This run uses the ASAP7 PDK with modified .lib files. The gates' delay, capacitance and power values were changed, so the results differ from those of the original ASAP7. The other PDK files (.lef, .gds, wire RC) are unchanged.

<file path="src/rtl/chan_pkg.sv">
// chan_pkg -- shared definitions for the clocked channel endpoints.
//
// Contents:
//   CHAN_WIDTH_DEFAULT, CHAN_DEPTH_DEFAULT, CHAN_SYNC_DEFAULT
//                 default channel token width, receive FIFO depth and
//                 request synchronizer length
//   hs_state_t    4-phase receive handshake states (IDLE=0, ACKH=1, WAITL=2)
package chan_pkg;

   localparam int CHAN_WIDTH_DEFAULT = 1;
   localparam int CHAN_DEPTH_DEFAULT = 4;
   localparam int CHAN_SYNC_DEFAULT  = 2;

   typedef enum logic [1:0] {
      IDLE  = 2'd0,
      ACKH  = 2'd1,
      WAITL = 2'd2
   } hs_state_t;

endpackage

</file>
<file path="src/rtl/sync_ff.sv">
// sync_ff -- multi-flop synchronizer for a single asynchronous level signal.
//
// Parameters:
//   STAGES  number of flops in the chain (at least 2)
// Ports:
//   clk     destination clock
//   rst_n   asynchronous active-low reset, clears every stage to 0
//   d       asynchronous input level
//   q       synchronized level, STAGES clock edges behind d
module sync_ff #(
   parameter int STAGES = 2
) (
   input  logic clk,
   input  logic rst_n,
   input  logic d,
   output logic q
);

   logic [STAGES-1:0] ff;

   always_ff @(posedge clk or negedge rst_n) begin
      if (!rst_n) ff <= '0;
      else        ff <= {ff[STAGES-2:0], d};
   end

   assign q = ff[STAGES-1];

endmodule

</file>
<file path="src/rtl/chan_rx_sync.sv">
// chan_rx_sync -- receive endpoint of a 4-phase bundled-data channel.
// Tokens from an asynchronous sender are captured into a small circular FIFO
// read by a synchronous consumer.
//
// Optional feature: define CHAN_RX_PARITY_EN to add even-parity checking
// (ports in_par and par_err).
//
// Parameters:
//   WIDTH        data bits per token
//   DEPTH        FIFO entries (power of two, >= 2)
//   SYNC_STAGES  synchronizer flops on in_req (>= 2)
// Ports:
//   clk          clock, all state updates on the rising edge
//   reset        asynchronous active-low reset
//   in_req       4-phase request, asynchronous to clk
//   in_data      token data, stable from in_req rise until in_ack rise
//   in_ack       4-phase acknowledge, straight from a flop
//   out_data     head-of-FIFO token (combinational read)
//   out_valid    FIFO non-empty
//   out_ready    consumer accepts the head token
//   level        FIFO occupancy
//   in_par       (CHAN_RX_PARITY_EN) even parity over in_data
//   par_err      (CHAN_RX_PARITY_EN) sticky parity error flag
//   dbg_state    current handshake FSM state
//
// Handshakes: on the consumer side a token transfers on every rising edge
// where out_valid and out_ready are both high; out_valid does not depend on
// out_ready. On the sender side one full req-up/ack-up/req-down/ack-down
// cycle delivers exactly one token, pushed on the edge that raises in_ack.
module chan_rx_sync
   import chan_pkg::*;
#(
   parameter int WIDTH       = CHAN_WIDTH_DEFAULT,
   parameter int DEPTH       = CHAN_DEPTH_DEFAULT,
   parameter int SYNC_STAGES = CHAN_SYNC_DEFAULT
) (
   input  logic                     clk,
   input  logic                     reset,
   input  logic                     in_req,
   input  logic [WIDTH-1:0]         in_data,
   output logic                     in_ack,
   output logic [WIDTH-1:0]         out_data,
   output logic                     out_valid,
   input  logic                     out_ready,
   output logic [$clog2(DEPTH):0]   level,
`ifdef CHAN_RX_PARITY_EN
   input  logic                     in_par,
   output logic                     par_err,
`endif
   output logic [1:0]               dbg_state
);

   localparam int AW = $clog2(DEPTH);
   localparam logic [AW:0] PTR_ONE = 1;

   logic             req_s;
   hs_state_t        state_q, state_d;
   logic             ack_q, ack_d;
   logic [AW:0]      wr_ptr, rd_ptr;
   logic [WIDTH-1:0] mem [DEPTH];
   logic             full, empty, push, pop;

   // in_req is only ever looked at through this synchronizer.
   sync_ff #(.STAGES(SYNC_STAGES)) u_req_sync (
      .clk   (clk),
      .rst_n (reset),
      .d     (in_req),
      .q     (req_s)
   );

   // Wrap bit differs with equal index -> full; identical pointers -> empty.
   assign full  = (wr_ptr[AW] != rd_ptr[AW]) && (wr_ptr[AW-1:0] == rd_ptr[AW-1:0]);
   assign empty = (wr_ptr == rd_ptr);
   assign push  = (state_q == IDLE) && req_s && !full;
   assign pop   = out_ready && !empty;

   // Handshake FSM: next state and next acknowledge.
   always_comb begin
      state_d = state_q;
      ack_d   = ack_q;
      case (state_q)
         IDLE: begin
            ack_d = 1'b0;
            // A full FIFO simply holds us here; the request stays pending.
            if (push) begin
               state_d = ACKH;
               ack_d   = 1'b1;
            end
         end
         ACKH: begin
            state_d = WAITL;
            ack_d   = 1'b1;
         end
         WAITL: begin
            if (!req_s) begin
               state_d = IDLE;
               ack_d   = 1'b0;
            end
         end
         default: begin
            state_d = IDLE;
            ack_d   = 1'b0;
         end
      endcase
   end

   always_ff @(posedge clk or negedge reset) begin
      if (!reset) begin
         state_q <= IDLE;
         ack_q   <= 1'b0;
      end else begin
         state_q <= state_d;
         ack_q   <= ack_d;
      end
   end

   always_ff @(posedge clk or negedge reset) begin
      if (!reset) begin
         wr_ptr <= '0;
         rd_ptr <= '0;
      end else begin
         if (push) wr_ptr <= wr_ptr + PTR_ONE;
         if (pop)  rd_ptr <= rd_ptr + PTR_ONE;
      end
   end

   // Storage needs no reset: entries are only read once written.
   always_ff @(posedge clk) begin
      if (push) mem[wr_ptr[AW-1:0]] <= in_data;
   end

`ifdef CHAN_RX_PARITY_EN
   logic par_err_q;

   // The token is still stored and acknowledged; the error is only flagged.
   always_ff @(posedge clk or negedge reset) begin
      if (!reset)                           par_err_q <= 1'b0;
      else if (push && ((^in_data) != in_par)) par_err_q <= 1'b1;
   end

   assign par_err = par_err_q;
`endif

   assign in_ack    = ack_q;
   assign out_data  = mem[rd_ptr[AW-1:0]];
   assign out_valid = !empty;
   assign level     = wr_ptr - rd_ptr;
   assign dbg_state = state_q;

endmodule

</file>
<file path="config.mk">
export PLATFORM = asap7
export DESIGN_NAME = chan_rx_sync
export DESIGN_NICKNAME = d
export VERILOG_FILES = /design/src/rtl/chan_pkg.sv /design/src/rtl/sync_ff.sv /design/src/rtl/chan_rx_sync.sv
export SDC_FILE = /design/constraint.sdc
export NUM_CORES = 1
export LEC_CHECK = 0
export BUFFER_PORTS_ARGS = -buffer_cell BUFx3_ASAP7_75t_R
export CAP_MARGIN = 20
export CORE_UTILIZATION = 40
export CORNER = TC
export DETAILED_ROUTE_END_ITERATION = 6
export GPL_ROUTABILITY_DRIVEN = 1
export PLACE_DENSITY = 0.6
export SYNTH_ARGS = -nofsm -noshare
export SYNTH_HDL_FRONTEND = slang
export SYNTH_SLANG_ARGS = --single-unit
export TC_NLDM_LIB_FILES = /design/modified/asap7sc7p5t_AO_RVT_TT_nldm_211120.lib /design/modified/asap7sc7p5t_INVBUF_RVT_TT_nldm_220122.lib /design/modified/asap7sc7p5t_OA_RVT_TT_nldm_211120.lib /design/modified/asap7sc7p5t_SIMPLE_RVT_TT_nldm_211120.lib /design/modified/asap7sc7p5t_SEQ_RVT_TT_nldm_220123.lib
</file>
<file path="constraint.sdc">
# times in ps, capacitances in fF
create_clock -name clk -period 305 [get_ports clk]
set_clock_uncertainty 10 [all_clocks]
set_input_delay 45.75 -clock clk [delete_from_list [all_inputs] [get_ports clk]]
set_output_delay 45.75 -clock clk [all_outputs]
set_load 1 [all_outputs]
</file>
<file path="asap7_excerpts/config.mk">
# From asap7/config.mk (excerpt)
# The design's config.mk overrides what is set with ?=.
export DONT_USE_CELLS          = *x1p*_ASAP7* *xp*_ASAP7*
export DONT_USE_CELLS          += SDF* ICG*
export MIN_ROUTING_LAYER       ?= M2
export MIN_CLK_ROUTING_LAYER   ?= M4
export MAX_ROUTING_LAYER       ?= M7
</file>
<file path="asap7_excerpts/tech.lef">
# From asap7/lef/asap7_tech_1x_201209.lef (excerpt)
LAYER M2
  TYPE ROUTING ;
  DIRECTION HORIZONTAL ;
  WIDTH 0.018 ;
  PITCH 0.045 0.036 ;
END M2
LAYER M3
  TYPE ROUTING ;
  DIRECTION VERTICAL ;
  PITCH 0.036 ;
  WIDTH 0.018 ;
END M3
LAYER M4
  TYPE ROUTING ;
  DIRECTION HORIZONTAL ;
  PITCH 0.048 ;
  WIDTH 0.024 ;
END M4
LAYER M5
  TYPE ROUTING ;
  DIRECTION VERTICAL ;
  PITCH 0.048 ;
  WIDTH 0.024 ;
END M5
LAYER M6
  TYPE ROUTING ;
  DIRECTION HORIZONTAL ;
  PITCH 0.064 ;
  WIDTH 0.032 ;
END M6
LAYER M7
  TYPE ROUTING ;
  DIRECTION VERTICAL ;
  PITCH 0.064 ;
  WIDTH 0.032 ;
  TYPE ROUTING ;
  DIRECTION VERTICAL ;
END M7
# From asap7/lef/asap7sc7p5t_28_R_1x_220121a.lef (excerpt)
SITE asap7sc7p5t
  CLASS CORE ;
  SIZE 0.054 BY 0.270 ;
END asap7sc7p5t
</file>
<file path="asap7_excerpts/setRC.tcl">
# From asap7/setRC.tcl (excerpt)
# Resistance in kohm and capacitance in fF, per um of wire. Final timing uses extracted values instead.
set_layer_rc -layer M2 -resistance 4.62311E-02 -capacitance 1.84542E-01
set_layer_rc -layer M3 -resistance 3.63251E-02 -capacitance 1.53955E-01
set_layer_rc -layer M4 -resistance 2.03083E-02 -capacitance 1.89434E-01
set_layer_rc -layer M5 -resistance 1.93005E-02 -capacitance 1.71593E-01
set_layer_rc -layer M6 -resistance 1.18619E-02 -capacitance 1.76146E-01
set_layer_rc -layer M7 -resistance 1.25311E-02 -capacitance 1.47030E-01
set_wire_rc -signal -resistance 3.23151E-02 -capacitance 1.73323E-01
set_wire_rc -clock -resistance 5.13971E-02 -capacitance 1.44549E-01
</file>
<file path="asap7_excerpts/modified/cells.lib">
/* Modified .lib (not the original ASAP7 values) */
/* An excerpt, not the whole library; the values are the modified ones that the flow read. Cells:
   for some kinds of gate, the type with the most instances after synthesis (run 1). Some cells of
   the worst setup path after synthesis (run 1) are included. Delay tables are given for some arcs
   of that path, cut to the rows and columns near its slews and loads. Of an arc's conditions, only
   those that set its delay on the path are kept. The other tables are samples, cut to their first
   index points. All files have the units and conditions of the first. Everything else is left out.
   */
/* /design/modified/asap7sc7p5t_AO_RVT_TT_nldm_211120.lib (modified) */
library (asap7sc7p5t_AO_RVT_TT_nldm_211120) {
  delay_model : table_lookup;
  capacitive_load_unit (1,ff);
  leakage_power_unit : "1pW";
  time_unit : "1ps";
  voltage_unit : "1V";
  nom_voltage : 0.7;
  lu_table_template (delay_template_7x7_x1) {
    variable_1 : input_net_transition;
    variable_2 : total_output_net_capacitance;
  }
  power_lut_template (power_template_7x7_x1) {
    variable_1 : input_transition_time;
    variable_2 : total_output_net_capacitance;
  }
  cell (AO21x1_ASAP7_75t_R) {
    area : 0.08748;
    leakage_power () {
      value : 254.799;
    }
    pin (Y) {
      direction : output;
      function : "(A1 * A2) + (B)";
      max_capacitance : 46.08;
      timing () {
        related_pin : "A1";
        timing_sense : positive_unate;
        timing_type : combinational;
        cell_rise (delay_template_7x7_x1) {
          index_1 ("5, 10");
          index_2 ("0.72, 1.44");
          values ( \
            "13.4628, 16.1052", \
            "14.3574, 16.9985" \
          );
        }
      }
      internal_power () {
        related_pin : "B";
        when : "(!A1 * !A2)";
        rise_power (power_template_7x7_x1) {
          index_1 ("5, 10, 20");
          index_2 ("0.72, 1.44, 2.88");
          values ( \
            "0.0727718, 0.0756907, 0.0780804", \
            "0.0697766, 0.0725306, 0.0750082", \
            "0.0668419, 0.069163, 0.0722894" \
          );
        }
      }
    }
    pin (A1) {
      direction : input;
      capacitance : 0.695031;
    }
    pin (A2) {
      direction : input;
      capacitance : 0.712525;
    }
    pin (B) {
      direction : input;
      capacitance : 0.713421;
    }
  }
}
/* /design/modified/asap7sc7p5t_INVBUF_RVT_TT_nldm_220122.lib (modified) */
library (asap7sc7p5t_INVBUF_RVT_TT_nldm_211120) {
  lu_table_template (delay_template_7x7_x1) {
    variable_1 : input_net_transition;
    variable_2 : total_output_net_capacitance;
  }
  cell (BUFx6f_ASAP7_75t_R) {
    area : 0.1458;
    leakage_power () {
      value : 519.775;
    }
    pin (Y) {
      direction : output;
      function : "A";
      max_capacitance : 184.32;
      timing () {
        related_pin : "A";
        timing_sense : positive_unate;
        timing_type : combinational;
        cell_fall (delay_template_7x7_x1) {
          index_1 ("5, 10, 20, 40");
          index_2 ("2.88, 5.76, 11.52");
          values ( \
            "19.5026, 22.2683, 26.8928", \
            "21.7535, 24.5215, 29.1554", \
            "26.1503, 28.879, 33.5134", \
            "33.5467, 36.4108, 41.2062" \
          );
        }
      }
    }
    pin (A) {
      direction : input;
      capacitance : 1.26301;
    }
  }
  cell (INVx1_ASAP7_75t_R) {
    area : 0.04374;
    leakage_power () {
      value : 65.9949;
    }
    pin (Y) {
      direction : output;
      function : "!A";
      max_capacitance : 46.08;
      timing () {
        related_pin : "A";
        timing_sense : negative_unate;
        timing_type : combinational;
        cell_rise (delay_template_7x7_x1) {
          index_1 ("5, 10, 20");
          index_2 ("0.72, 1.44, 2.88");
          values ( \
            "10.1535, 14.4666, 22.896", \
            "12.7881, 17.0754, 25.45", \
            "17.042, 22.4448, 31.112" \
          );
        }
      }
    }
    pin (A) {
      direction : input;
      capacitance : 0.781109;
    }
  }
}
/* /design/modified/asap7sc7p5t_OA_RVT_TT_nldm_211120.lib (modified) */
library (asap7sc7p5t_OA_RVT_TT_nldm_211120) {
  lu_table_template (delay_template_7x7_x1) {
    variable_1 : input_net_transition;
    variable_2 : total_output_net_capacitance;
  }
  cell (OA211x2_ASAP7_75t_R) {
    area : 0.11664;
    leakage_power () {
      value : 215.487;
    }
    pin (Y) {
      direction : output;
      function : "(A1 * B * C) + (A2 * B * C)";
      max_capacitance : 92.16;
      timing () {
        related_pin : "A1";
        timing_sense : positive_unate;
        timing_type : combinational;
        cell_rise (delay_template_7x7_x1) {
          index_1 ("5, 10");
          index_2 ("1.44, 2.88, 5.76");
          values ( \
            "23.9653, 27.7792, 34.147", \
            "25.2488, 29.0676, 35.4278" \
          );
        }
      }
    }
    pin (A1) {
      direction : input;
      capacitance : 0.541782;
    }
    pin (A2) {
      direction : input;
      capacitance : 0.573768;
    }
    pin (B) {
      direction : input;
      capacitance : 0.437131;
    }
    pin (C) {
      direction : input;
      capacitance : 0.448944;
    }
  }
}
/* /design/modified/asap7sc7p5t_SIMPLE_RVT_TT_nldm_211120.lib (modified) */
library (asap7sc7p5t_SIMPLE_RVT_TT_nldm_211120) {
  lu_table_template (delay_template_7x7_x1) {
    variable_1 : input_net_transition;
    variable_2 : total_output_net_capacitance;
  }
  power_lut_template (power_template_7x7_x1) {
    variable_1 : input_transition_time;
    variable_2 : total_output_net_capacitance;
  }
  cell (AND2x2_ASAP7_75t_R) {
    area : 0.08748;
    pin (Y) {
      direction : output;
      function : "(A * B)";
      max_capacitance : 92.16;
      timing () {
        related_pin : "A";
        timing_sense : positive_unate;
        timing_type : combinational;
        cell_fall (delay_template_7x7_x1) {
          index_1 ("10, 20, 40");
          index_2 ("1.44, 2.88");
          values ( \
            "23.8975, 27.4491", \
            "27.9616, 31.3847", \
            "35.2662, 38.7879" \
          );
        }
      }
    }
    pin (A) {
      direction : input;
      capacitance : 0.43016;
    }
    pin (B) {
      direction : input;
      capacitance : 0.468427;
    }
  }
  cell (AND3x1_ASAP7_75t_R) {
    area : 0.08748;
    leakage_power () {
      value : 133.003;
    }
    pin (Y) {
      direction : output;
      function : "(A * B * C)";
      max_capacitance : 46.08;
    }
    pin (A) {
      direction : input;
      capacitance : 0.524882;
    }
    pin (B) {
      direction : input;
      capacitance : 0.492183;
    }
    pin (C) {
      direction : input;
      capacitance : 0.491538;
    }
  }
  cell (FAx1_ASAP7_75t_R) {
    area : 0.20412;
    leakage_power () {
      value : 475.303;
    }
    pin (CON) {
      direction : output;
      function : "(!A * !B) + (!A * !CI) + (!B * !CI)";
      max_capacitance : 46.08;
      timing () {
        related_pin : "A";
        timing_sense : negative_unate;
        timing_type : combinational;
        cell_rise (delay_template_7x7_x1) {
          index_1 ("5, 10, 20");
          index_2 ("0.72, 1.44, 2.88");
          values ( \
            "23.7037, 30.6571, 44.4879", \
            "25.6782, 32.698, 46.5118", \
            "29.2112, 36.2222, 50.091" \
          );
        }
      }
    }
    pin (SN) {
      direction : output;
      function : "(A * B * !CI) + (A * !B * CI) + (!A * B * CI) + (!A * !B * !CI)";
      max_capacitance : 46.08;
    }
    pin (A) {
      direction : input;
      capacitance : 1.95485;
    }
    pin (B) {
      direction : input;
      capacitance : 2.13648;
    }
    pin (CI) {
      direction : input;
      capacitance : 1.59907;
    }
  }
  cell (NAND2x1_ASAP7_75t_R) {
    area : 0.08748;
    leakage_power () {
      value : 129.554;
    }
    pin (Y) {
      direction : output;
      function : "(!A) + (!B)";
      max_capacitance : 46.08;
      timing () {
        related_pin : "A";
        timing_sense : negative_unate;
        timing_type : combinational;
        cell_rise (delay_template_7x7_x1) {
          index_1 ("5, 10");
          index_2 ("0.72, 1.44, 2.88");
          values ( \
            "10.4809, 13.4747, 19.314", \
            "12.2134, 15.3055, 21.1254" \
          );
        }
      }
    }
    pin (A) {
      direction : input;
      capacitance : 1.23773;
    }
    pin (B) {
      direction : input;
      capacitance : 1.23791;
    }
  }
  cell (NOR2x1_ASAP7_75t_R) {
    area : 0.08748;
    leakage_power () {
      value : 205.978;
    }
    pin (Y) {
      direction : output;
      function : "(!A * !B)";
      max_capacitance : 46.08;
      timing () {
        related_pin : "A";
        timing_sense : negative_unate;
        timing_type : combinational;
        cell_rise (delay_template_7x7_x1) {
          index_1 ("5, 10, 20");
          index_2 ("0.72, 1.44, 2.88");
          values ( \
            "8.83134, 11.501, 16.7604", \
            "10.2621, 12.9529, 18.2395", \
            "12.5337, 15.5278, 20.8429" \
          );
        }
      }
    }
    pin (A) {
      direction : input;
      capacitance : 1.22166;
    }
    pin (B) {
      direction : input;
      capacitance : 1.24096;
    }
  }
  cell (OR3x2_ASAP7_75t_R) {
    area : 0.10206;
    leakage_power () {
      value : 410.757;
    }
    pin (Y) {
      direction : output;
      function : "(A) + (B) + (C)";
      max_capacitance : 92.16;
      timing () {
        related_pin : "C";
        timing_sense : positive_unate;
        timing_type : combinational;
        cell_fall (delay_template_7x7_x1) {
          index_1 ("10, 20");
          index_2 ("1.44, 2.88");
          values ( \
            "46.3057, 51.6128", \
            "48.8854, 54.2063" \
          );
        }
      }
    }
    pin (A) {
      direction : input;
      capacitance : 0.73341;
    }
    pin (B) {
      direction : input;
      capacitance : 0.683379;
    }
    pin (C) {
      direction : input;
      capacitance : 0.719783;
    }
  }
  cell (TIEHIx1_ASAP7_75t_R) {
    area : 0.04374;
    leakage_power () {
      value : 1.35032;
    }
    pin (H) {
      direction : output;
      function : "1";
    }
  }
  cell (XNOR2x1_ASAP7_75t_R) {
    area : 0.17496;
    leakage_power () {
      value : 464.696;
    }
    pin (Y) {
      direction : output;
      function : "(A * B) + (!A * !B)";
      max_capacitance : 46.08;
      timing () {
        related_pin : "B";
        timing_sense : negative_unate;
        timing_type : combinational;
        when : "!A";
        cell_rise (delay_template_7x7_x1) {
          index_1 ("10, 20");
          index_2 ("0.72, 1.44, 2.88");
          values ( \
            "10.6976, 13.4183, 18.7165", \
            "12.9951, 15.9018, 21.1976" \
          );
        }
      }
      internal_power () {
        related_pin : "B";
        when : "!A";
        rise_power (power_template_7x7_x1) {
          index_1 ("5, 10");
          index_2 ("0.72, 1.44, 2.88");
          values ( \
            "0.208693, 0.209922, 0.210557", \
            "0.206961, 0.20801, 0.209749" \
          );
        }
      }
    }
    pin (A) {
      direction : input;
      capacitance : 1.44358;
    }
    pin (B) {
      direction : input;
      capacitance : 1.44053;
    }
  }
  cell (XOR2x2_ASAP7_75t_R) {
    area : 0.16038;
    pin (Y) {
      direction : output;
      function : "(A * !B) + (!A * B)";
      max_capacitance : 92.16;
      timing () {
        related_pin : "A";
        timing_sense : positive_unate;
        timing_type : combinational;
        when : "!B";
        cell_fall (delay_template_7x7_x1) {
          index_1 ("40, 80, 160");
          index_2 ("1.44, 2.88");
          values ( \
            "34.679, 38.0407", \
            "43.9765, 47.5015", \
            "56.6742, 60.5239" \
          );
        }
      }
    }
    pin (A) {
      direction : input;
      capacitance : 0.874795;
    }
    pin (B) {
      direction : input;
      capacitance : 0.923429;
    }
  }
}
/* /design/modified/asap7sc7p5t_SEQ_RVT_TT_nldm_220123.lib (modified) */
library (asap7sc7p5t_SEQ_RVT_TT_nldm_220123) {
  lu_table_template (delay_template_7x7) {
    variable_1 : input_net_transition;
    variable_2 : total_output_net_capacitance;
  }
  power_lut_template (passive_power_template_7x1) {
    variable_1 : input_transition_time;
  }
  cell (DFFASRHQNx1_ASAP7_75t_R) {
    area : 0.37908;
    leakage_power () {
      value : 611.737;
    }
    pin (QN) {
      direction : output;
      function : "IQN";
      max_capacitance : 46.08;
      timing () {
        related_pin : "CLK";
        timing_sense : non_unate;
        timing_type : rising_edge;
        cell_fall (delay_template_7x7) {
          index_1 ("5, 10");
          index_2 ("5.76, 11.52, 23.04");
          values ( \
            "114.516, 145.209, 200.273", \
            "116.972, 147.671, 202.729" \
          );
        }
      }
    }
    pin (CLK) {
      direction : input;
      capacitance : 0.592511;
      internal_power () {
        when : "(!D * !RESETN * !SETN * !QN)";
        rise_power (passive_power_template_7x1) {
          index_1 ("5, 10, 20");
          values ( \
            "0.168219, 0.166388, 0.163314" \
          );
        }
      }
    }
    pin (D) {
      direction : input;
      capacitance : 0.718949;
    }
    pin (RESETN) {
      direction : input;
      capacitance : 0.946931;
    }
    pin (SETN) {
      direction : input;
      capacitance : 1.3817;
    }
    ff (IQN,IQNN) {
      clear : "!SETN";
      clocked_on : "CLK";
      next_state : "!D";
      preset : "!RESETN";
    }
  }
}
</file>
# results with the modified .lib
Yosys cells after proc, flatten, opt, wreduce, memory -nomap -nowiden
Memories as Yosys holds them, arrays and structs flattened.
Index checks and enable logic that the tools add are counted.
W data, S select, Z words.
{"block": "totals", "input_bits": 5, "mem_bits_rw": 4, "n_memories": 1, "word_cells": 31, "register_bits": 11}
{"block": "classes", "reduce_logical": 8, "n_mux": 7, "addsub": 3, "eq_ne": 7}
{"memory": "mem", "words": 4, "width": 1, "rd": 1, "rd_ports_with_merged_regs": 0, "write_ports": 1, "line": "chan_rx_sync.sv:60", "text": "logic [WIDTH-1:0] mem [DEPTH];"}
{"op": "$add A3 B1 Y3 const B", "n": 2}
{"op": "$pmux W2 S3", "n": 1}
{"op": "$logic_and A1 B1 Y1", "n": 4}
{"op": "$mux W2", "n": 2}
{"op": "$ne A2 B2 Y1 const B", "n": 2}
{"op": "$eq A3 B3 Y1", "n": 1}
{"op": "$mux W1", "n": 3}
{"op": "$pmux W1 S3", "n": 1}
{"op": "$sub A3 B3 Y3", "n": 1}
{"op": "$eq A2 B1 Y1 const B", "n": 1}
{"op": "$eq A2 B2 Y1", "n": 1}
{"op": "$eq A2 B2 Y1 const B", "n": 1}
{"op": "$logic_not A1 Y1", "n": 2}
{"op": "$logic_not A2 Y1", "n": 1}
{"op": "$reduce_and A2 Y1", "n": 1}
{"op": "$ne A1 B1 Y1", "n": 1}

Logic depth before layout (Yosys ltp)
Gate-level depths: netlist (run 1).
{"block": "logic_depth", "depth_word": 6, "depth_mapped": 6, "ltp_nobuf": 4}

Hierarchy
From an unflattened synthesis (run 1), not the netlist that was laid out.
{"block": "hier_totals", "hier_cells": 79, "area_unflattened_um2": 11.708}
{"mod": "chan_rx_sync", "instances": 1, "seq_area_each_um2": 4.578, "area_per_inst_um2": 10.789, "cells_per_inst": 74}
{"mod": "sync_ff", "instances": 1, "seq_area_each_um2": 0.758, "area_per_inst_um2": 0.919, "cells_per_inst": 5}

Worst setup path after synthesis (run 1)
No wires, ideal clock.
{"block": "synth_timing", "path_type": "flip-flop to flip-flop", "startpoint": "reg rd_ptr[1]", "endpoint": "reg wr_ptr[2]", "required_ps": 255.9, "path_stages_with_launch": 6, "setup_slack_ps": -20.6, "setup_ps": 39.1, "synth_period_minus_slack_ps": 325.6, "t_arrival_ps": 276.5, "path_cell_list": "DFFASRHQNx1 > XOR2x2 > OR3x2 > BUFx6f > AND2x2 > XNOR2x1"}
{"block": "synth_between", "elab_chain_cells": 4}
{"item": "start, declared", "line": "chan_rx_sync.sv:59", "text": "logic [AW:0] wr_ptr, rd_ptr;"}
{"item": "start signal, assigned", "line": "chan_rx_sync.sv:123", "text": "if (pop) rd_ptr <= rd_ptr + PTR_ONE;"}
{"item": "$eq A2 B2 Y1", "line": "chan_rx_sync.sv:72", "text": "assign full = (wr_ptr[AW] != rd_ptr[AW]) && (wr_ptr[AW-1:0] == rd_ptr[AW-1:0]);"}
{"item": "$logic_and A1 B1 Y1", "line": "chan_rx_sync.sv:72"}
{"item": "$logic_not A1 Y1", "line": "chan_rx_sync.sv:74", "text": "assign push = (state_q == IDLE) && req_s && !full;"}
{"item": "$logic_and A1 B1 Y1", "line": "chan_rx_sync.sv:74"}
{"item": "end signal, assigned", "line": "chan_rx_sync.sv:122", "text": "if (push) wr_ptr <= wr_ptr + PTR_ONE;"}
{"item": "end, declared", "line": "chan_rx_sync.sv:59"}
Every way passes these cells.
A chain may end at the register's enable or synchronous reset.

Final worst setup path (run 1)
{"block": "layout_timing", "startpoint": "reg rd_ptr[0]", "endpoint": "out level[1]"}
{"block": "layout_between", "elab_chain_cells": 1}
{"item": "$sub A3 B3 Y3", "line": "chan_rx_sync.sv:147", "text": "assign level = wr_ptr - rd_ptr;"}
{"item": "end, declared", "line": "chan_rx_sync.sv:45", "text": "output logic [$clog2(DEPTH):0] level,"}
Every way passes these cells.

Use of the excerpt's cells after synthesis (run 1)
{"cell_type": "INVx1", "n": 12, "total_area_um2": 0.525}
{"cell_type": "DFFASRHQNx1", "n": 11, "total_area_um2": 4.170}
{"cell_type": "AO21x1", "n": 7, "total_area_um2": 0.612}
{"cell_type": "AND3x1", "n": 6, "total_area_um2": 0.525}
{"cell_type": "XNOR2x1", "n": 5, "total_area_um2": 0.875}
{"cell_type": "XOR2x2", "n": 3, "total_area_um2": 0.481}
{"cell_type": "AND2x2", "n": 3, "total_area_um2": 0.262}
{"cell_type": "NAND2x1", "n": 3, "total_area_um2": 0.262}
{"cell_type": "BUFx6f", "n": 2, "total_area_um2": 0.292}
{"cell_type": "OR3x2", "n": 2, "total_area_um2": 0.204}
{"cell_type": "NOR2x1", "n": 2, "total_area_um2": 0.175}
{"cell_type": "FAx1", "n": 1, "total_area_um2": 0.204}
{"cell_type": "OA211x2", "n": 1, "total_area_um2": 0.117}
{"cell_type": "TIEHIx1", "n": 1, "total_area_um2": 0.044}
{"cell_type": "other types (7)", "n": 19, "total_area_um2": 2.887}
{"cell_type": "all cells", "n": 78, "total_area_um2": 11.635}

Worst setup path after synthesis (run 1), arc by arc
No wires, ideal clock.
{"block": "synth_launch", "path_type": "flip-flop to flip-flop", "launch_clock_arrival_ps": 0.0}
{"cell_type": "DFFASRHQNx1", "pins": "CLK to QN", "edges": "rise to fall", "input_slew_ps": 0.0, "load_fF": 5.92, "arc_delay_ps": 112.9, "t_out_ps": 112.9}
{"cell_type": "XOR2x2", "pins": "A to Y", "edges": "fall to fall", "input_slew_ps": 81.5, "load_fF": 1.44, "arc_delay_ps": 44.2, "t_out_ps": 157.1}
{"cell_type": "OR3x2", "pins": "C to Y", "edges": "fall to fall", "input_slew_ps": 13.0, "load_fF": 1.74, "arc_delay_ps": 48.2, "t_out_ps": 205.3}
{"cell_type": "BUFx6f", "pins": "A to Y", "edges": "fall to fall", "input_slew_ps": 19.8, "load_fF": 8.42, "arc_delay_ps": 30.9, "t_out_ps": 236.3}
{"cell_type": "AND2x2", "pins": "A to Y", "edges": "fall to fall", "input_slew_ps": 17.7, "load_fF": 2.15, "arc_delay_ps": 28.7, "t_out_ps": 265.0}
{"cell_type": "XNOR2x1", "pins": "B to Y", "edges": "fall to rise", "input_slew_ps": 13.6, "load_fF": 0.72, "arc_delay_ps": 11.5, "t_out_ps": 276.5}
{"block": "synth_capture", "t_arrival_ps": 276.5, "required_ps": 255.9, "setup_slack_ps": -20.6}

# results with the modified .lib
==> results.cfg, run 1 <==
[outcome]
run_status = finished, violations left
failed_checks = setup timing

[grt]
maximum_number_of_pins_on_one_net_before_global_route_repair = 12
global_route_wire_length_before_repair_um = 327
first_global_vias = 790
grt.total_usage = 0.0500
grt_remaining_overflow = 0

[layout]
ratio_of_cells_with_drive_above_1_in_the_final_layout = 0.460
flow.area_growth_from_synthesis_pct = 41.7
nNetsFinal = 133
final_core_utilization = 0.601
diodes = 0
final_cells = 164

[synth]
seq_area_frac_synth = 0.459
fraction_of_the_mapped_netlist_area_in_compound_gates = 0.103
adder_and_majority_gate_portion_of_the_synthesized_area = 0.0175
synth_commonest_cells = INVx1_ASAP7_75t_R, DFFASRHQNx1_ASAP7_75t_R, AO21x1_ASAP7_75t_R, AND3x1_ASAP7_75t_R, XNOR2x1_ASAP7_75t_R
mappedNetlistArea_um2 = 11.6
yosysMostFrequentCell = INVx1_ASAP7_75t_R
synth-xor-area-share = 0.144
proportion_of_synthesized_flip_flops_having_asynchronous_set_or_reset = 0.733
synthFlopType = DFFASRHQNx1_ASAP7_75t_R
synth-simple-area-share = 0.195
post-synth-top-area-fraction = 0.358
dominant_combinational_cell_family_by_area_after_synthesis = simple AND/OR/NAND/NOR gates
avgSynthCellArea_um2 = 0.149
synthesis.yosys.warnings = 1
yosys.area.top_type = DFFASRHQNx1_ASAP7_75t_R
synthDistinctLibCells = 21
ys_seq_elements = 15
synth_cells = 78
ranking_of_synthesized_cells_by_area = DFFASRHQNx1_ASAP7_75t_R, DFFHQNx1_ASAP7_75t_R, XNOR2x1_ASAP7_75t_R, AO21x1_ASAP7_75t_R, AND3x1_ASAP7_75t_R

[setup_path]
critical_path.max_stage_delay_ps = 103
cpMaxStageDelayCell = DFFASRHQNx1_ASAP7_75t_R
crit-reg2reg-capture = rd_ptr[2]
reg2regPathDepth = 6
cp-start-kind = flip-flop
timing_worst_setup_path_type = flip-flop to output pin
crit_path_depth = 5
worst-endpoint-required_ps = 249
worstReg2RegStart = rd_ptr[0]
critical_path.startpoint = rd_ptr[0]
cp-endpoint = level[1]
cp_data_arrival_time_ps = 309
worstSetupEndpointType = output pin
critical_path.top_delay_family = flip-flops
critical_path_buf_inv_count = 3
timing.reg2reg.setup_slack_ps = -18
cp_max_fo = 2
critical_path_cell_list = INVx2, NAND2x1, FAx1, INVx1, BUFx3

[timing]
timing.hold.ws_ps = 5.11
layout_setup_ws_ps = -59.4
rsz0062_at_grt = true
post_route_minimum_period_ps = 364
timing_max_transition_violations_final = 0
finalHoldViolCount = 0
worst_slew_pin_slew_ps = 72.0
setup_viol = 15
fmaxAchievable_ghz = 2.74
fin_crit_sh = 1.19
timing.max_slew.rel_slack = 0.775

[clock_network]
max-clock-path-buffers = 2
cts_inserted_buffers = 3
clkSinkCount = 15
cts_tree = built
clock_tree.htree_level_count = 1
clk_pin_slew_ps = 36
root_buffer = BUFx2_ASAP7_75t_R
insertion_delay_ps = 55

[run]
drv_cap = 0

[floorplan]
floorplan.die.height_um = 7.39
fp.dieArea_um2 = 54.7
initial_utilization = 0.424
placeable_area_um2 = 27.4
num_rows = 19
num_io_pins = 13
die_w_um = 7.39

[routing]
vias_per_cell = 5.13
ant_nets = 0
drt_wl_total_um = 193
drt-initial-drc-count = 5
remaining_drc_errors = 0
wl_per_cell_um = 1.18
first_pass_iters = 3
vias = 842

[power]
cellLeakagePower_nw = 20.3
vdd_drop_max_uv = 8830
power_density_mw_per_mm2 = 22300

[place]
port-buffer-count = 12
placed_cells_incl_taps = 144
dp_hpwl_um = 145
dp_slack_ps = -6.97
routability_congestion_estimate_from_global_placement = 0.464

[hold_path]
worstHoldPathType = input port to asynchronous set/reset pin
==> layout by cell type, fill, tap and decap left out, drive strengths merged <==
cell        n
AND3        6
AOI21       4
DFFHQN      4
OR2         2
AND4        2
AND2        3
DFFASRHQN  11
NOR2        2
TIEHI      11
NAND2       3
INV        12
OR3         3
XOR2        3
AO21        7
FA          1
XNOR2       7
OA211       1
AND5        4
BUF        40
==> timing repair <==
| action | 4_1_cts | 5_1_grt |
|---|---|---|
| cloned | 1 | 0 |
| pin swaps | 6 | 5 |
| hold buffers | 6 | 0 |
| setup buffers | 5 | 4 |
| endpoints found under the hold margin | 14 | 0 |
| resized for setup | 7 | 1 |
| setup endpoints to repair | 10 | 16 |
==> worst reg2reg max path: stages (launching register included) <==
cell                     delay [ps]
DFFASRHQNx1_ASAP7_75t_R         103
BUFx3_ASAP7_75t_R                39
XOR2x2_ASAP7_75t_R               38
OR3x2_ASAP7_75t_R                28
BUFx6f_ASAP7_75t_R               23
AND4x1_ASAP7_75t_R               38
XNOR2x1_ASAP7_75t_R              22
==> power by group <==
part           internal (mW)  switching, mW  leakage [nW]
combinational          0.120          0.138          13.9
clock                0.00785         0.0201         0.347
sequential            0.0620         0.0198          6.06
total                  0.189          0.178          20.3
==> registers in the layout, summed over array words and instances (netlist names) <==
signal,count
mem,4
rd_ptr,3
wr_ptr,3
dbg_state,2
u_req_sync.ff,2
in_ack,1
==> how the worst min path moves through the flow <==
| stage | start | endpoint | depth (start not counted) | slack (ps) |
|---|---|---|---|---|
| 2_1_floorplan | reset | dbg_state[0] | 0 | 6 |
| 3_3_place_gp | reset | in_ack | 1 | 31 |
| 3_5_place_dp | reset | in_ack | 1 | 31 |
| 4_1_cts | reset | in_ack | 3 | 5 |
| 5_1_grt | reset | in_ack | 3 | 3 |
| 6_report | reset | in_ack | 3 | 5 |
==> cell type report <==
type | count | area (um2)
multi-input cells | 48 | 5.54
fillers | 149 | 10.9
clock buffers | 4 | 0.292
inverters | 12 | 0.554
well taps | 38 | 1.11
flip-flops and latches | 15 | 5.34
tie cells | 11 | 0.481
repair buffers | 36 | 3.18
==> per-stage QoR <==
step | cell area (um2) | setup TNS (ps) | power (mW)
floorplan | 12.1 | -38.8 | 0.248
global placement | 14.7 | -15.8 | 0.305
detailed placement | 14.7 | -22.8 | 0.307
CTS | 16.1 | -298 | 0.359
global route | 16.5 | -465 | 0.385
finish | 16.5 | -331 | 0.368
==> logic make-up (layout without fill, tap and decap cells) <==
logic type	Yosys count	count (layout)
flops	15	15
other cells	1	11
simple gates	24	25
fa+ha+maj	1	1
xor+xnor	10	10
compound gates	12	12
buf+inv	15	52
==> metal layers <==
metal / vias up / share of wire / wire, um / global-route usage
M1: 331 / - / - / -
M2: 464 / 0.35 / 67 / 0.0940
M3: 36 / 0.52 / 101 / 0.104
M4: 11 / 0.067 / 13 / 0.0271
M5: 0 / 0.052 / 10 / 0.0204
M6: 0 / 0 / 0 / 0
M7: - / 0 / 0 / 0
Power figures use the tool's default switching activity.
==> run 2: changes to the inputs <==
Settings changed: CELL_PAD_IN_SITES_DETAIL_PLACEMENT set to 1, CELL_PAD_IN_SITES_GLOBAL_PLACEMENT set to 1, PLACE_DENSITY 0.6 to 0.72, SKIP_CTS_REPAIR_TIMING set to 1.
# results with the modified .lib
==> results.cfg, run 2 (synthesis gave the netlist of run 1 again) <==
[outcome]
run_status = finished, violations left
failed_checks = setup timing

[floorplan]
placeable_area_um2 = 27.4
die_w_um = 7.39
num_io_pins = 13
num_rows = 19
floorplan.die.height_um = 7.39
initial_utilization = 0.424
fp.dieArea_um2 = 54.7

[clock_network]
cts_tree = built
cts_inserted_buffers = 3
insertion_delay_ps = 58
clock_tree.htree_level_count = 1
clkSinkCount = 15
root_buffer = BUFx2_ASAP7_75t_R
max-clock-path-buffers = 2
clk_pin_slew_ps = 41

[power]
power_frac_comb = 0.677
power_switching_mw = 0.177
swShare = 0.497
power.share.clock = 0.085
cellLeakagePower_nw = 19.4
p_int_mw = 0.180
vdd_drop_max_uv = 8170
power_density_mw_per_mm2 = 22100
seq_power_share = 0.239

[layout]
largest_reg_flops = 4
diodes = 0
design_area_um2 = 16.1
layout.cells.most_common = BUFx3_ASAP7_75t_R
final_cells = 161
layout.filler_cells = 208
ratio_of_cells_with_drive_above_1_in_the_final_layout = 0.439
flow.area_growth_from_synthesis_pct = 38.5
final_core_utilization = 0.587
layout.cells.most_common_list = BUFx3_ASAP7_75t_R, DFFASRHQNx1_ASAP7_75t_R, TIEHIx1_ASAP7_75t_R, INVx1_ASAP7_75t_R, BUFx2_ASAP7_75t_R
nNetsFinal = 130

[timing]
fmaxAchievable_ghz = 2.61
worst_slew_pin_slew_ps = 74.3
timing.hold.ws_ps = 5.99
timing_max_transition_violations_final = 0
setup_viol = 16
fin_crit_sh = 1.26
timing.max_slew.rel_slack = 0.768
setup-tns-final_ps = -562
post_route_minimum_period_ps = 383
layout_setup_ws_ps = -78.2
rsz0062_at_grt = true
finalHoldViolCount = 0

[grt]
grt_remaining_overflow = 0
global_route_wire_length_before_repair_um = 344
maximum_number_of_pins_on_one_net_before_global_route_repair = 12
first_global_vias = 764
grt.total_usage = 0.0529

[setup_path]
timing_worst_setup_path_type = flip-flop to output pin
cp_data_arrival_time_ps = 327
reg2regPathDepth = 6
cp-start-kind = flip-flop
worstSetupEndpointType = output pin
worst-endpoint-required_ps = 249
cp_max_fo = 5
crit-reg2reg-capture = mem[1]
timing.reg2reg.setup_slack_ps = -39
worstReg2RegStart = wr_ptr[0]

[place]
placed_cells_incl_taps = 143
port-buffer-count = 12
placed_cell_area_um2 = 14.6
routability_congestion_estimate_from_global_placement = 0.488
dp_hpwl_um = 175

[hold_path]
hold_end = rd_ptr[0]
holdCritStartpoint = out_ready
hold-path-cell-count = 4
worstHoldPathType = input port to flip-flop

[run]
drv_cap = 0

[routing]
wirelength_m2_um = 81
ant_nets = 0
remaining_drc_errors = 0
route.m4.wl_um = 12
m3RoutedLength_um = 121
first_pass_iters = 2
drt-initial-drc-count = 18
vias = 843
vias_per_cell = 5.24
wl_per_cell_um = 1.39
drt_wl_total_um = 224
## run 2: cell types whose count changed in the layout (fill, tap and decap cells not counted)
cell / change
AND3x1_ASAP7_75t_R: +1
BUFx3_ASAP7_75t_R: -3
AND2x2_ASAP7_75t_R: +1
OR3x2_ASAP7_75t_R: -1
INVx2_ASAP7_75t_R: +1
AND3x2_ASAP7_75t_R: -1
AND2x4_ASAP7_75t_R: -1
## run 2: worst max-delay path by stage
| stage | to | start |
|---|---|---|
| 3_5_place_dp | mem[3] | wr_ptr[0] |
| 4_1_cts | level[1] | wr_ptr[1] |
| 6_report | out_valid | wr_ptr[0] |
| 3_3_place_gp | mem[3] | wr_ptr[0] |
| 2_1_floorplan | wr_ptr[1] | rd_ptr[1] |
| 5_1_grt | level[1] | wr_ptr[1] |
## run 2: layout make-up
cell class	count	area, um2	share of cell area
Inverter	12	0.554	0.0344
Sequential cell	15	5.34	0.331
Clock buffer	3	0.219	0.0136
Tap cell	38	1.11	0.0688
Tie cell	11	0.481	0.0299
Multi-Input combinational cell	47	5.37	0.333
Timing Repair Buffer	34	2.99	0.186
Clock inverter	1	0.0583	0.00362
## run 2: power groups by stage
stage               sequential (mW)  combinational (mW)  clock (mW)
floorplan                    0.0942               0.154           0
global placement             0.0900               0.211           0
detailed placement           0.0916               0.215           0
CTS                          0.0900               0.216      0.0309
global route                 0.0867               0.255      0.0326
finish                       0.0851               0.242      0.0302
## run 2: worst max-delay path: stages, from the launching register on
cell                     delay (ps)
DFFASRHQNx1_ASAP7_75t_R         117
BUFx3_ASAP7_75t_R                42
XOR2x2_ASAP7_75t_R               29
OR3x2_ASAP7_75t_R                51
BUFx3_ASAP7_75t_R                29
## run 2: metrics by stage
stage               total power [mW]  setup slack, ps
floorplan                      0.248            -19.3
finish                         0.357            -78.2
CTS                            0.336            -86.4
global placement               0.301            -6.84
detailed placement             0.306            -16.7
global route                   0.374            -94.6
## run 2: per-layer routing
metal | vias up | track usage | share of wire
M1 | 324 | - | -
M2 | 469 | 0.112 | 0.36
M3 | 37 | 0.106 | 0.54
M4 | 13 | 0.0200 | 0.054
M5 | 0 | 0.0220 | 0.036
M6 | 0 | 0 | 0
M7 | - | 0 | 0
==> run 3: changes to the inputs <==
Settings changed: CORE_ASPECT_RATIO set to 0.8.
# results with the modified .lib
==> results.cfg, run 3 (synthesis gave the netlist of run 1 again) <==
[run]
drv_cap = 0

[layout]
largest_reg_flops = 4
layout.cells.most_common = BUFx3_ASAP7_75t_R
layout.cells.most_common_list = BUFx3_ASAP7_75t_R, DFFASRHQNx1_ASAP7_75t_R, TIEHIx1_ASAP7_75t_R, INVx1_ASAP7_75t_R, BUFx2_ASAP7_75t_R
diodes = 0
ratio_of_cells_with_drive_above_1_in_the_final_layout = 0.477
layout.filler_cells = 209
design_area_um2 = 16.7
flow.area_growth_from_synthesis_pct = 43.2
final_core_utilization = 0.606
nNetsFinal = 137

[routing]
vias_per_cell = 5.55
remaining_drc_errors = 0
wirelength_m2_um = 92
vias = 911
wl_per_cell_um = 1.54
m3RoutedLength_um = 129
drt-initial-drc-count = 22
first_pass_iters = 2
route.m4.wl_um = 16
drt_wl_total_um = 252
ant_nets = 0

[setup_path]
cp_max_fo = 3
worstSetupEndpointType = output pin
cp_data_arrival_time_ps = 327
timing.reg2reg.setup_slack_ps = -33
worst-endpoint-required_ps = 249
crit-reg2reg-capture = mem[3]
cp-start-kind = flip-flop
worstReg2RegStart = wr_ptr[0]
reg2regPathDepth = 7
timing_worst_setup_path_type = flip-flop to output pin

[place]
dp_slack_ps = -10.8
placed_cell_area_um2 = 14.4
dp_hpwl_um = 166
port-buffer-count = 12
routability_congestion_estimate_from_global_placement = 0.477

[floorplan]
num_rows = 17
floorplan.die.height_um = 6.82
fp.dieArea_um2 = 54.8
num_io_pins = 13
die_w_um = 8.03
placeable_area_um2 = 27.5
initial_utilization = 0.423

[power]
power_switching_mw = 0.188
vdd_drop_max_uv = 3450
p_int_mw = 0.194
power_frac_comb = 0.699
swShare = 0.493
cellLeakagePower_nw = 20.5
power.share.clock = 0.076
power_density_mw_per_mm2 = 23000
power.total_mw = 0.383
seq_power_share = 0.225

[grt]
first_global_vias = 787
grt.total_usage = 0.0494
global_route_wire_length_before_repair_um = 328
maximum_number_of_pins_on_one_net_before_global_route_repair = 12
grt_remaining_overflow = 0

[clock_network]
clk_pin_slew_ps = 38
cts_inserted_buffers = 3
clkSinkCount = 15
cts_tree = built
insertion_delay_ps = 57
root_buffer = BUFx2_ASAP7_75t_R
max-clock-path-buffers = 2
clock_tree.htree_level_count = 1

[timing]
timing.max_slew.rel_slack = 0.736
worst_slew_pin_slew_ps = 84.3
finalHoldViolCount = 0
fmaxAchievable_ghz = 2.61
layout_setup_ws_ps = -78.0
post_route_minimum_period_ps = 383
setup_viol = 17
rsz0062_at_grt = true
timing_max_transition_violations_final = 0
fin_crit_sh = 1.26
setup-tns-final_ps = -490

[outcome]
run_status = finished, violations left
failed_checks = setup timing

[hold_path]
worstHoldPathType = input port to asynchronous set/reset pin
==> run 3: worst max path at each step <==
| stage | start | to | slack [ps] | cells past startpoint |
|---|---|---|---|---|
| 5_1_grt | rd_ptr[0] | level[1] | -95 | 5 |
| 2_1_floorplan | rd_ptr[1] | wr_ptr[1] | -19 | 5 |
| 4_1_cts | wr_ptr[1] | level[1] | -82 | 4 |
| 3_3_place_gp | wr_ptr[0] | mem[3] | -4 | 5 |
| 6_report | rd_ptr[0] | level[1] | -78 | 5 |
| 3_5_place_dp | wr_ptr[0] | mem[3] | -11 | 5 |
==> run 3: layout make-up <==
| class | count | area (um2) | share of cell area |
|---|---|---|---|
| tie | 11 | 0.481 | 0.0289 |
| inverter | 12 | 0.554 | 0.0332 |
| multi-input combinational | 48 | 5.54 | 0.332 |
| tap | 34 | 0.991 | 0.0595 |
| clock buffer | 4 | 0.292 | 0.0175 |
| sequential | 15 | 5.34 | 0.320 |
| timing repair buffer | 40 | 3.47 | 0.208 |
==> run 3: stage by stage <==
stage	cells	hold WS, ps
3_5_place_dp	139	31.6
4_1_cts	143	-41.5
3_3_place_gp	139	31.3
2_1_floorplan	88	5.70
6_report	164	3.97
5_1_grt	164	1.17
==> run 3: critical path, stage by stage, from the launching register on <==
cell,delay (ps)
DFFASRHQNx1_ASAP7_75t_R,112
INVx2_ASAP7_75t_R,31
NAND2x1_ASAP7_75t_R,18
FAx1_ASAP7_75t_R,58
INVx1_ASAP7_75t_R,23
BUFx3_ASAP7_75t_R,26
==> run 3: metal layers <==
| metal | share of wire | global-route usage | up-vias |
|---|---|---|---|
| M7 | 0 | 0 | - |
| M6 | 0 | 0 | 0 |
| M5 | 0.052 | 0.0146 | 0 |
| M4 | 0.063 | 0.0222 | 14 |
| M3 | 0.51 | 0.101 | 49 |
| M2 | 0.37 | 0.104 | 507 |
| M1 | - | - | 341 |
==> run 3: power by group through the flow <==
stage / logic [mW] / clock network (mW) / registers [mW]
2_1_floorplan: 0.154 / 0 / 0.0942
3_3_place_gp: 0.212 / 0 / 0.0889
3_5_place_dp: 0.215 / 0 / 0.0900
4_1_cts: 0.216 / 0.0298 / 0.0884
5_1_grt: 0.281 / 0.0320 / 0.0882
6_report: 0.267 / 0.0291 / 0.0861
